## src/rtl/fetch_queue_if.sv

```systemverilog
// -----------------------------------------------------------------------------
// fetch_queue_if
// Bundles the fetch-side inputs and the decode/PC-side outputs of fetch_queue.
//   PCResult       [31:0]  current PC from the program counter register
//   Instruction    [31:0]  instruction memory read data for PCResult
//   Flush                  taken branch/jump resolved in decode
//   ID_Stall               decode hazard stall; head entry must not be consumed
//   PC_Write               PC load enable (combinational)
//   ID_Valid               head entry valid
//   ID_Instruction [31:0]  head instruction, 0 when empty
//   ID_PCPlus4     [31:0]  head PC+4, 0 when empty
//   Count          [CW-1:0] occupancy, 0..DEPTH
// master: the queue itself.  slave: the surrounding datapath / testbench.
// -----------------------------------------------------------------------------
interface fetch_queue_if #(
   parameter int DEPTH = 4,
   parameter int CW    = $clog2(DEPTH) + 1
);
   logic [31:0]   PCResult;
   logic [31:0]   Instruction;
   logic          Flush;
   logic          ID_Stall;
   logic          PC_Write;
   logic          ID_Valid;
   logic [31:0]   ID_Instruction;
   logic [31:0]   ID_PCPlus4;
   logic [CW-1:0] Count;

   modport master (
      input  PCResult, Instruction, Flush, ID_Stall,
      output PC_Write, ID_Valid, ID_Instruction, ID_PCPlus4, Count
   );

   modport slave (
      output PCResult, Instruction, Flush, ID_Stall,
      input  PC_Write, ID_Valid, ID_Instruction, ID_PCPlus4, Count
   );
endinterface

```

## src/rtl/fetch_queue.sv

```systemverilog
// -----------------------------------------------------------------------------
// fetch_queue
// Circular-buffer instruction fetch queue between the PC / instruction memory
// and decode. Each accepted cycle captures {Instruction, PCResult+4}; entries
// are shown to decode in order (show-ahead). PC_Write advances the PC whenever
// an entry is accepted, and also on Flush so the PC loads the redirect target.
// Ports:
//   Clk    rising-edge clock
//   Reset  synchronous, active-high; clears pointers, count and storage
//   bus    fetch_queue_if.master (see interface header for signal list)
// -----------------------------------------------------------------------------
module fetch_queue #(
   parameter int DEPTH = 4,
   parameter int CW    = $clog2(DEPTH) + 1
) (
   input  logic          Clk,
   input  logic          Reset,
   fetch_queue_if.master bus
);
   localparam int AW = $clog2(DEPTH);

   logic [31:0]   instr_q [DEPTH];
   logic [31:0]   pc4_q   [DEPTH];
   logic [AW-1:0] rd_q, rd_d;
   logic [AW-1:0] wr_q, wr_d;
   logic [CW-1:0] count_q, count_d;

   logic          valid;
   logic          pop;
   logic          push;
   logic [31:0]   pc_plus4;

   assign valid    = (count_q != '0);
   assign pop      = valid & ~bus.ID_Stall & ~bus.Flush;
   // When full, a slot is only available if the head leaves this same cycle.
   assign push     = ~Reset & ~bus.Flush & ((count_q < CW'(DEPTH)) | pop);
   assign pc_plus4 = bus.PCResult + 32'd4;

   assign bus.PC_Write       = push | (bus.Flush & ~Reset);
   assign bus.ID_Valid       = valid;
   assign bus.ID_Instruction = valid ? instr_q[rd_q] : '0;
   assign bus.ID_PCPlus4     = valid ? pc4_q[rd_q]   : '0;
   assign bus.Count          = count_q;

   always_comb begin
      rd_d    = rd_q;
      wr_d    = wr_q;
      count_d = count_q;
      if (bus.Flush) begin
         rd_d    = '0;
         wr_d    = '0;
         count_d = '0;
      end else begin
         if (pop)  rd_d = rd_q + AW'(1);
         if (push) wr_d = wr_q + AW'(1);
         if (push && !pop)      count_d = count_q + CW'(1);
         else if (pop && !push) count_d = count_q - CW'(1);
      end
   end

   always_ff @(posedge Clk) begin
      if (Reset) begin
         rd_q    <= '0;
         wr_q    <= '0;
         count_q <= '0;
         for (int unsigned i = 0; i < DEPTH; i++) begin
            instr_q[i] <= '0;
            pc4_q[i]   <= '0;
         end
      end else begin
         rd_q    <= rd_d;
         wr_q    <= wr_d;
         count_q <= count_d;
         if (push) begin
            instr_q[wr_q] <= bus.Instruction;
            pc4_q[wr_q]   <= pc_plus4;
         end
      end
   end
endmodule

```

## src/flat_wrapper.sv

```systemverilog
// flat-port wrapper written by rule: the top's interface ports become plain ports
module fetch_queue_flat 
#(
   parameter int DEPTH = 4,
   parameter int CW    = $clog2(DEPTH) + 1
)
  (Clk, Reset, bus_PCResult, bus_Instruction, bus_Flush, bus_ID_Stall, bus_PC_Write, bus_ID_Valid, bus_ID_Instruction, bus_ID_PCPlus4, bus_Count);
  fetch_queue_if #(.DEPTH(DEPTH), .CW(CW)) bus_i ();
  input  logic Clk;
  input  logic Reset;
  input wire logic [$bits(bus_i.PCResult)-1:0] bus_PCResult;
  input wire logic [$bits(bus_i.Instruction)-1:0] bus_Instruction;
  input wire logic [$bits(bus_i.Flush)-1:0] bus_Flush;
  input wire logic [$bits(bus_i.ID_Stall)-1:0] bus_ID_Stall;
  output wire logic [$bits(bus_i.PC_Write)-1:0] bus_PC_Write;
  output wire logic [$bits(bus_i.ID_Valid)-1:0] bus_ID_Valid;
  output wire logic [$bits(bus_i.ID_Instruction)-1:0] bus_ID_Instruction;
  output wire logic [$bits(bus_i.ID_PCPlus4)-1:0] bus_ID_PCPlus4;
  output wire logic [$bits(bus_i.Count)-1:0] bus_Count;
  assign bus_i.PCResult = bus_PCResult;
  assign bus_i.Instruction = bus_Instruction;
  assign bus_i.Flush = bus_Flush;
  assign bus_i.ID_Stall = bus_ID_Stall;
  assign bus_PC_Write = bus_i.PC_Write;
  assign bus_ID_Valid = bus_i.ID_Valid;
  assign bus_ID_Instruction = bus_i.ID_Instruction;
  assign bus_ID_PCPlus4 = bus_i.ID_PCPlus4;
  assign bus_Count = bus_i.Count;
  fetch_queue #(.DEPTH(DEPTH), .CW(CW)) u_core (.Clk(Clk), .Reset(Reset), .bus(bus_i));
endmodule
```

## config.mk

```make
export PLATFORM = asap7
export DESIGN_NAME = fetch_queue_flat
export DESIGN_NICKNAME = d
export VERILOG_FILES = /design/src/rtl/fetch_queue_if.sv /design/src/rtl/fetch_queue.sv /design/src/flat_wrapper.sv
export SDC_FILE = /design/constraint.sdc
export NUM_CORES = 1
export LEC_CHECK = 0
export ABC_AREA = 1
export BUFFER_PORTS_ARGS = -buffer_cell BUFx2_ASAP7_75t_R
export CAP_MARGIN = 40
export CORE_MARGIN = 2
export CORE_UTILIZATION = 30
export CORNER = WC
export CTS_BUF_LIST = BUFx4_ASAP7_75t_R
export CTS_CLUSTER_SIZE = 20
export DETAILED_ROUTE_END_ITERATION = 8
export PLACE_DENSITY_LB_ADDON = 0.08
export SLEW_MARGIN = 30
export SYNTH_ARGS = -nofsm -noshare
export SYNTH_HDL_FRONTEND = slang
export SYNTH_SLANG_ARGS = --single-unit
export TNS_END_PERCENT = 100
```

## constraint.sdc

```tcl
# times in ps, capacitances in fF
create_clock -name Clk -period 860 [get_ports Clk]
set_input_delay 86 -clock Clk [delete_from_list [all_inputs] [get_ports Clk]]
set_output_delay 86 -clock Clk [all_outputs]
set_load 2 [all_outputs]
```

* Word level (Yosys, flattened, before mapping)
Memories as Yosys holds them, arrays and structs flattened. A register that Yosys moved wholly into a read port is not among the register bits.
Index checks and enable logic that the tools add are counted.
** Word-level totals
- Memories :: 2
- Bits in writable memories :: 256
- Register bits after elaboration :: 7
- Logic and storage cells :: 49
** Cells by class
- Add/subtract/negate cells :: 5
- Magnitude comparators :: 1
- Multiplexer cells :: 19
- Reduce and logical (&&, ||, !) cells :: 9
- Bitwise logic cells :: 10
** Memory list
- u_core.instr_q :: depth 4, bits a word 32, rd ports 1, clocked after memory_dff 1, write ports 4, RTL line fetch_queue.sv:22 : logic [31:0] instr_q [DEPTH];
- u_core.pc4_q :: depth 4, bits a word 32, rd ports 1, clocked after memory_dff 1, write ports 4, RTL line fetch_queue.sv:23 : logic [31:0] pc4_q [DEPTH];
** Operators by type and width (number)
- $mux 32 :: 4
- $reduce_or 32->1 :: 2
- $add 32x3->32 const B :: 1
- $mux 2 :: 6
- $mux 1 :: 7
- $mux 3 :: 2
- $and 1x1->1 :: 5
- $add 2x1->2 const B :: 2
- $add 3x1->3 const B :: 1
- $lt 3x3->1 const B :: 1
- $not 1->1 :: 3
- $reduce_bool 3->1 :: 1
- $sub 3x1->3 const B :: 1
- $logic_and 1x1->1 :: 2
- $logic_not 1->1 :: 2
- $or 1x1->1 :: 2
- $reduce_bool 2->1 :: 1
- $reduce_or 2->1 :: 1

* Depth between registers and ports, before layout
Gate-level depths: netlist of run 1.
- Depth in word-level cells :: 10
- Depth in mapped cells :: 11
- Mapped depth without buffers :: 10

* Worst setup path after synthesis of run 1
OpenSTA, ideal clock, no wires.
- Kind :: reg2out
- From :: register u_core.count_q[0], in the netlist u_core.bus.Count[0]
- To :: output bus_ID_Instruction[0]
- Slack :: 396.9 ps
- Data arrival time :: 377.1 ps
- Required time :: 774.0 ps
- Cell stages (with the launch flop) :: 7
- Path through :: DFFHQNx1 INVx1 OR3x1 BUFx2 INVx1 BUFx2 AOI21x1
** On the way
- Word-level cells in the longest chain between the ends :: 2
** RTL lines
- from (decl) :: RTL line fetch_queue.sv:26 : logic [CW-1:0] count_q, count_d;
- from (signal assigned) :: RTL line fetch_queue.sv:73 : count_q <= count_d;
- $reduce_bool 3->1 :: RTL line fetch_queue.sv:33 : assign valid = (count_q != '0);
- net bus_ID_Valid :: RTL line flat_wrapper.sv:16 : output wire logic [$bits(bus_i.ID_Valid)-1:0] bus_ID_Valid;
- $mux 32 :: RTL line fetch_queue.sv:41 : assign bus.ID_Instruction = valid ? instr_q[rd_q] : '0;
- to (decl) :: RTL line flat_wrapper.sv:17 : output wire logic [$bits(bus_i.ID_Instruction)-1:0] bus_ID_Instruction;
The timed path passes the listed nets, and every way through them passes these cells.

==> flow_summary_export.csv, run 1 <==
group,metric,value,unit
outcome,status,"completed",
die,die_w,28.7,um
pwr,power,615,uW
detailed_routing,dr_wl_m4,334,um
logic_synthesis,yosys.area_share.simple,9.83,%
detailed_routing,drt-initial-drc-count,177,
worst_hold_path,hp-start,"bus_PCResult[30]",
die,rows,90,
logic_synthesis,synth_compound_area_share,36.5,%
logic_synthesis,netlist.area_leader.share,42.2,%
cts,ctsHoldBuffers,64,
final_layout,syn_to_final_growth,13.4,%
logic_synthesis,async_flop_share,0,%
die,start_util,30.6,%
sta,finalSetupTns,0,ps
sta,skew,12.5,ps
cts,clkLatencyLatePin,148,ps
cts,cts_tree,"built",
detailed_routing,m2_length,2240,um
logic_synthesis,synth_fa_ha_area_share,0.112,%
die,ioPinCount,137,
final_layout,diodes,0,
place,place_congestion,0.544,
cts,clk_path_buf_depth,3,
detailed_routing,wl_m3,2390,um
logic_synthesis,synth_cell_type_count,31,
die,core,598,um2
sta,holdWs,17.8,ps
detailed_routing,first_pass_iters,3,
detailed_routing,vias_per_cell,7.26,
cts,clk_pin_slew,28,ps
detailed_routing,wl_per_cell,2.84,um
cts,cts_made_buffers,51,
worst_hold_path,min_to,"u_core.pc4_q[3][30]$_DFFE_PP_",
global_route,grt_max_degree,48,
critical_path,setup.worst_path.end_class,"output port",
sta,slew_headroom,32.7,%
sta,final.min_clock_period,768,ps
logic_synthesis,synth_area,183,um2
logic_synthesis,postSynthAreaPerCell,0.133,um2
final_layout,drive_above_1_share,29.6,%
cts,cts_resized,0,
logic_synthesis,yosysSeqAreaShare,42.2,%
final_layout,fin_util,34.7,%
critical_path,worstPathRequired,774,ps
worst_hold_path,hold_depth,4,
detailed_routing,remaining_drc_errors,0,
sta,fmax,1.30,GHz
logic_synthesis,yosysMostFrequentCell,"DFFHQNx1",
detailed_routing,vias,13000,
sta,setup_viol,0,
critical_path,cp.arrival,682,ps
logic_synthesis,synth_xor_area_share,1.58,%
final_layout,design_area,208,um2
sta,rsz0062_at_grt,"false",
cts,cts_setup_buffers,0,
pwr,cellPowerDensity,2960,nW/um2
logic_synthesis,ys_top_cells_by_count,"DFFHQNx1, AO21x1, INVx1, AO22x1, AO22x2",
detailed_routing,antenna_left,0,
logic_synthesis,ys.flop_type,"DFFHQNx1",
cts,cts_root_buffer,"BUFx4",
global_route,grt_pass1_wl,7480,um
place,dp_cells,1616,
critical_path,r2r_start,"u_core.bus.Count[2]$_SDFFE_PP0P_",
final_layout,final_cells,1792,
critical_path,r2r_slack,276,ps
worst_hold_path,hp-class,"primary input to register",
die,dieArea,824,um2
logic_synthesis,yosysWarnings,1,
place,post-dp-hpwl,3270,um
die,die_h,28.7,um
logic_synthesis,syn_nets,1449,
critical_path,crit_fanout,41,
sta,fin_ws,92.0,ps
logic_synthesis,synth_comb_area_leader,"compound AO/OA/AOI/OAI gates",
logic_synthesis,synth_seq_cells,265,
place,io_buffers,136,
place,postPlaceCellArea,192,um2
logic_synthesis,yosys.area.top_type,"DFFHQNx1",
sta,finalHoldViolations,0,
sta,drv_slew,0,
global_route,grt_usage,7.24,%
detailed_routing,wl,5090,um
critical_path,r2r_end,"u_core.pc4_q[1][19]$_SDFFCE_PN0P_",
critical_path,worstSetupPathType,"register to output port",
place,dp_slack,185,ps
sta,period_share,89.3,%
critical_path,rr_worst_depth,8,
run,drv_cap,0,
logic_synthesis,netlist_top_cells_area,"DFFHQNx1, AO21x1, AO22x2",
pwr,p_leak,2560,nW
cts,clock_sinks,265,
sta,worst_slew_pin_slew,215,ps
global_route,first_global_vias,12300,
critical_path,startpoint_type,"register",
final_layout,fill_cells,2920,
global_route,overflow,0,
cts,htree_num_levels,2,
pwr,irDropWorstVdd,686,uV
logic_synthesis,syn_inst,1380,
final_layout,final_nets,1648,
[sequential cells by signal, indices dropped and copies added, names as in the netlist, named ones only]
name	flops
u_core.rd_q	2
u_core.bus.Count	3
u_core.instr_q	128
u_core.pc4_q	128
u_core.wr_q	2
[worst max path at each step]
stage	slack [ps]	endpoint	cells past startpoint	start
6_report	92	bus_ID_PCPlus4[14]	6	register
5_1_grt	42	bus_ID_PCPlus4[25]	6	register
4_1_cts	75	bus_ID_PCPlus4[14]	6	register
3_5_place_dp	185	u_core.pc4_q[1][3]$_SDFFCE_PN0P_	8	Reset
3_3_place_gp	152	u_core.pc4_q[1][10]$_SDFFCE_PN0P_	8	Reset
2_1_floorplan	397	bus_ID_Instruction[0]	6	u_core.bus.Count[0]$_SDFFE_PP0P_
[layer usage]
metal  up-vias  part of all wire (%)  GRT usage (%)
M1        5138                     -              -
M2        7239                    44           16.9
M3         482                    47           14.5
M4         154                   6.6           2.29
M5           0                   2.6           1.49
M6           0                     0              0
M7           -                     0              0
[where the power goes]
group	leakage (nW)	internal (mW)	switching [mW]
Combinational	1740	0.0314	0.0420
Sequential	685	0.298	0.00411
Clock	136	0.130	0.107
Total	2560	0.459	0.153
[cell usage in the layout (no fill, tap or decap), types with 2 or more instances in the layout]
cell type,instances
BUFx2,231
DFFHQNx1,263
NOR3x1,3
INVx4,2
BUFx5,4
INVx1,186
INVx2,12
AO22x1,82
AND3x1,10
AO22x2,80
NAND2x1,65
AND2x2,14
AND4x1,4
BUFx6f,8
BUFx4,80
XOR2x2,10
OAI21x1,43
INVx3,3
OA21x2,6
BUFx3,6
DFFHQNx3,2
OAI22x1,46
AOI21x1,77
NOR2x1,45
AO21x1,263
NAND3x1,2
OR3x1,44
NOR2x2,6
XNOR2x2,8
[logic make-up after synthesis]
kind of cell	after synthesis
adder cells (fa/ha/maj)	1
AO/OA/AOI/OAI	597
AND/OR/NAND/NOR	196
flip-flops	265
XOR/XNOR	18
buffers and inverters	303
[final cells by class]
class / count / area, um2 / area share (%)
clock inverter: 6 / 0.350 / 0.169
multi-input combinational: 812 / 87.8 / 42.3
sequential: 265 / 77.3 / 37.3
clock buffer: 80 / 8.16 / 3.93
timing repair buffer: 252 / 19.8 / 9.53
tap: 180 / 5.25 / 2.53
inverter: 197 / 8.88 / 4.28
[critical path, cell delays in order (launching register included)]
cell and delay [ps]:
DFFHQNx3 181, INVx3 100, BUFx6f 85, AO21x1 42, AO21x1 28, AOI21x1 26
BUFx2 50
Power figures use the tool's default switching activity.
==> inputs of run 2 (changes only) <==
==> constraint.sdc (replaced) <==
# times in ps, capacitances in fF
create_clock -name Clk -period 860 [get_ports Clk]
set_input_delay 86 -clock Clk [delete_from_list [all_inputs] [get_ports Clk]]
set_output_delay 86 -clock Clk [all_outputs]
set_load 1 [all_outputs]
==> flow_summary_export.csv, run 2 (same netlist as run 1, synthesis figures left out) <==
group,metric,value,unit
place,dp_cells,1617,
detailed_routing,vias,13200,
place,place_congestion,0.545,
pwr,irDropWorstVdd,762,uV
cts,ctsHoldBuffers,80,
detailed_routing,wl_per_cell,2.85,um
detailed_routing,first_pass_iters,2,
cts,clock_sinks,265,
outcome,status,"completed",
critical_path,worstPathRequired,774,ps
sta,drv_slew,0,
detailed_routing,wl,5130,um
sta,finalHoldViolations,0,
sta,final.min_clock_period,759,ps
critical_path,startpoint_type,"register",
cts,cts_resized,0,
detailed_routing,wl_m3,2390,um
critical_path,r2r_slack,322,ps
run,drv_cap,0,
critical_path,worstSetupPathType,"register to output port",
cts,clk_path_buf_depth,3,
critical_path,cp.arrival,673,ps
cts,htree_num_levels,2,
sta,finalSetupTns,0,ps
sta,skew,8.42,ps
critical_path,setup.worst_path.end_class,"output port",
final_layout,drive_above_1_share,29.8,%
detailed_routing,dr_wl_m4,343,um
detailed_routing,topRoutingLayerUsed,"M5",
die,core,598,um2
global_route,overflow,0,
cts,clkLatencyLatePin,146,ps
global_route,grt_max_degree,75,
final_layout,mostFrequentLayoutCells,"AO21x1, DFFHQNx1, BUFx2, INVx1",
die,dieArea,824,um2
global_route,grt_pass1_wl,7620,um
sta,slew_headroom,32.4,%
detailed_routing,m2_length,2260,um
sta,period_share,88.3,%
cts,cts_root_buffer,"BUFx4",
sta,rsz0062_at_grt,"false",
cts,cts_setup_buffers,0,
die,start_util,30.6,%
detailed_routing,drt-initial-drc-count,212,
critical_path,crit_fanout,44,
sta,worst_slew_pin_slew,216,ps
detailed_routing,remaining_drc_errors,0,
sta,setup_viol,0,
final_layout,final_cells,1799,
cts,cts_tree,"built",
cts,cts_made_buffers,50,
pwr,p_leak,2560,nW
place,post-dp-hpwl,3290,um
detailed_routing,vias_per_cell,7.33,
final_layout,final_nets,1647,
die,die_w,28.7,um
global_route,first_global_vias,12600,
detailed_routing,antenna_left,0,
final_layout,diodes,0,
place,io_buffers,136,
sta,fmax,1.32,GHz
die,rows,90,
cts,clk_pin_slew,27,ps
final_layout,syn_to_final_growth,13.7,%
die,die_h,28.7,um
die,ioPinCount,137,
worst_hold_path,hp-class,"primary input to register",
pwr,cellPowerDensity,3000,nW/um2
global_route,grt_usage,7.35,%
==> run 2: layout make-up <==
class,count,area (um2)
fillers,2961,390
repair buffers,252,19.7
clock inverters,11,0.671
inverters,197,8.89
multi-input cells,812,87.8
flip-flops and latches,265,77.3
clock buffers,82,8.37
well taps,180,5.25
==> run 2: power breakdown <==
part           leakage [nW]  switching (mW)  internal (mW)
clock                   144           0.111          0.135
sequential              685         0.00422          0.297
combinational          1730          0.0411         0.0325
total                  2560           0.156          0.465
==> run 2: worst paths after layout <==
check,startpoint,endpoint,cells past startpoint
hold reg to reg,u_core.pc4_q[3][18]$_DFFE_PP_,u_core.pc4_q[3][18]$_DFFE_PP_,1
setup / recovery,register,bus_ID_Instruction[13],6
setup reg to reg,u_core.bus.Count[2]$_SDFFE_PP0P_,u_core.instr_q[2][14]$_SDFFCE_PN0P_,5
hold / removal,bus_PCResult[24],u_core.pc4_q[1][24]$_SDFFCE_PN0P_,3
==> run 2: worst max-delay path, cell delays in order, from the launching register on <==
cell and delay (ps):
DFFHQNx3 176, INVx4 112, BUFx5 97, AO21x1 39, AO21x1 30, AOI21x1 16
BUFx2 35
==> run 2: metal layers <==
| layer | global-route usage (%) | vias up |
|---|---|---|
| M7 | 0 | - |
| M3 | 14.4 | 507 |
| M2 | 17.5 | 7396 |
| M1 | - | 5144 |
| M5 | 1.72 | 0 |
| M6 | 0 | 0 |
| M4 | 2.09 | 134 |
==> run 2: metrics by stage <==
stage / hold slack, ps / area [um2] / setup slack (ps) / util, % / total power, mW
4_1_cts: 0.139 / 207 / 83.7 / 34.6 / 0.628
5_1_grt: 0.967 / 208 / 55.8 / 34.8 / 0.646
3_3_place_gp: 73.9 / 191 / 216 / 32.0 / 0.382
3_5_place_dp: 75.9 / 192 / 211 / 32.1 / 0.382
6_report: 13.3 / 208 / 101 / 34.8 / 0.623
2_1_floorplan: 72.3 / 183 / 416 / - / 0.365
==> inputs of run 3 (changes only) <==
REMOVE_ABC_BUFFERS = 1   (was not set)
==> flow_summary_export.csv, run 3 (same netlist as run 1, synthesis figures left out) <==
group,metric,value,unit
detailed_routing,vias,13300,
sta,fmax,1.29,GHz
pwr,cellPowerDensity,2990,nW/um2
critical_path,setup.worst_path.end_class,"output port",
detailed_routing,first_pass_iters,3,
die,rows,90,
die,start_util,30.6,%
global_route,grt_pass1_wl,7450,um
sta,fin_ws,87.6,ps
cts,cts_tree,"built",
detailed_routing,antenna_left,0,
final_layout,multi_input_area,87.8,um2
sta,skew,11.5,ps
die,dieArea,824,um2
final_layout,syn_to_final_growth,13.1,%
final_layout,fill_cells,2942,
detailed_routing,remaining_drc_errors,0,
detailed_routing,wl_per_cell,2.83,um
die,die_h,28.7,um
sta,worst_slew_pin_slew,187,ps
global_route,grt_max_degree,67,
global_route,overflow,0,
sta,finalHoldViolations,0,
global_route,grt_usage,7.22,%
cts,clk_path_buf_depth,3,
critical_path,worstSetupPathType,"register to output port",
critical_path,r2r_slack,311,ps
critical_path,path_common_cell,"AO21x1",
worst_hold_path,hold_depth,4,
place,dp_slack,152,ps
cts,htree_num_levels,2,
detailed_routing,wl,5070,um
place,place_congestion,0.554,
critical_path,rr_worst_depth,8,
critical_path,startpoint_type,"register",
sta,rsz0062_at_grt,"false",
sta,setup_viol,0,
critical_path,r2r_end,"u_core.instr_q[1][26]$_SDFFCE_PN0P_",
critical_path,r2r_start,"u_core.bus.Count[2]$_SDFFE_PP0P_",
sta,slew_headroom,41.6,%
pwr,p_leak,2530,nW
run,drv_cap,0,
cts,clock_sinks,265,
pwr,irDropWorstVdd,676,uV
critical_path,crit_chain,"INVx3, BUFx5, AO21x1, AO21x1, AOI21x1, BUFx2",
final_layout,diodes,0,
die,core,598,um2
sta,period_share,89.8,%
sta,final.min_clock_period,772,ps
die,ioPinCount,137,
die,die_w,28.7,um
critical_path,crit_path_max_incr_delay,182,ps
worst_hold_path,min_to,"u_core.pc4_q[3][31]$_DFFE_PP_",
final_layout,mostFrequentLayoutCells,"AO21x1, DFFHQNx1, BUFx2, INVx1, AO22x1",
final_layout,fin_util,34.6,%
cts,cts_root_buffer,"BUFx4",
sta,drv_slew,0,
worst_hold_path,hp-start,"bus_PCResult[31]",
cts,clk_pin_slew,27,ps
critical_path,crit_fanout,43,
cts,clkLatencyLatePin,149,ps
critical_path,worstPathRequired,774,ps
detailed_routing,vias_per_cell,7.41,
critical_path,cp.arrival,686,ps
cts,cts_resized,0,
global_route,first_global_vias,12400,
place,post-dp-hpwl,3170,um
final_layout,final-seq-area,77.3,um2
final_layout,final_nets,1638,
outcome,status,"completed",
cts,cts_made_buffers,51,
final_layout,drive_above_1_share,29.5,%
worst_hold_path,hp-class,"primary input to register",
place,io_buffers,136,
critical_path,cpMaxStageDelayCell,"DFFHQNx3",
detailed_routing,drt-initial-drc-count,205,
## run 3: how the worst max path moves through the flow
stage	end	start	cells after the start
after global placement	u_core.pc4_q[1][4]$_SDFFCE_PN0P_	Reset	8
after CTS	bus_ID_PCPlus4[3]	register	6
after floorplan	bus_ID_Instruction[0]	register	4
after global routing	bus_ID_Instruction[1]	register	6
final	bus_ID_PCPlus4[6]	register	6
after detailed placement	u_core.instr_q[1][26]$_SDFFCE_PN0P_	Reset	10
## run 3: layout make-up
cell class                      instances  share of cell area [%]
Tap cell                              180                    2.54
Clock inverter                         15                   0.444
Timing Repair Buffer                  242                    9.08
Clock buffer                           78                    3.85
Inverter                              197                    4.31
Sequential cell                       265                    37.4
Multi-Input combinational cell        812                    42.4
## run 3: per-layer routing
layer	wire length, um	global-route usage (%)	up-vias
M1	-	-	5125
M2	2270	17.5	7413
M3	2290	13.7	592
M4	395	2.61	130
M5	117	1.34	0
M6	0	0	0
M7	0	0	-
## run 3: critical path: cells and delay by family (launching register included)
family / cells / cell delay (ps)
buffers and inverters: 3 / 238
flip-flops: 1 / 182
AO/OA/AOI/OAI: 3 / 94
## run 3: report_power, final
| part | switching (mW) | internal, mW | leakage (nW) |
|---|---|---|---|
| logic | 0.0410 | 0.0320 | 1710 |
| registers | 0.00427 | 0.298 | 685 |
| clock network | 0.112 | 0.129 | 140 |
| total | 0.157 | 0.459 | 2530 |
## run 3: repair_timing
action,in CTS,in global routing
setup buffers,0,0
hold buffers,76,6
endpoints found under the hold margin,156,21
## run 3: metrics by stage
step	cell area, um2	TNS, ps	hold slack [ps]	instances	total power [mW]
final	207	0	13.4	1789	0.619
after detailed placement	192	0	74.9	1612	0.382
after CTS	206	0	0.586	1781	0.622
after global routing	207	0	0.756	1789	0.640
after floorplan	174	-39580	72.3	1274	0.361
after global placement	191	0	74.3	1608	0.381
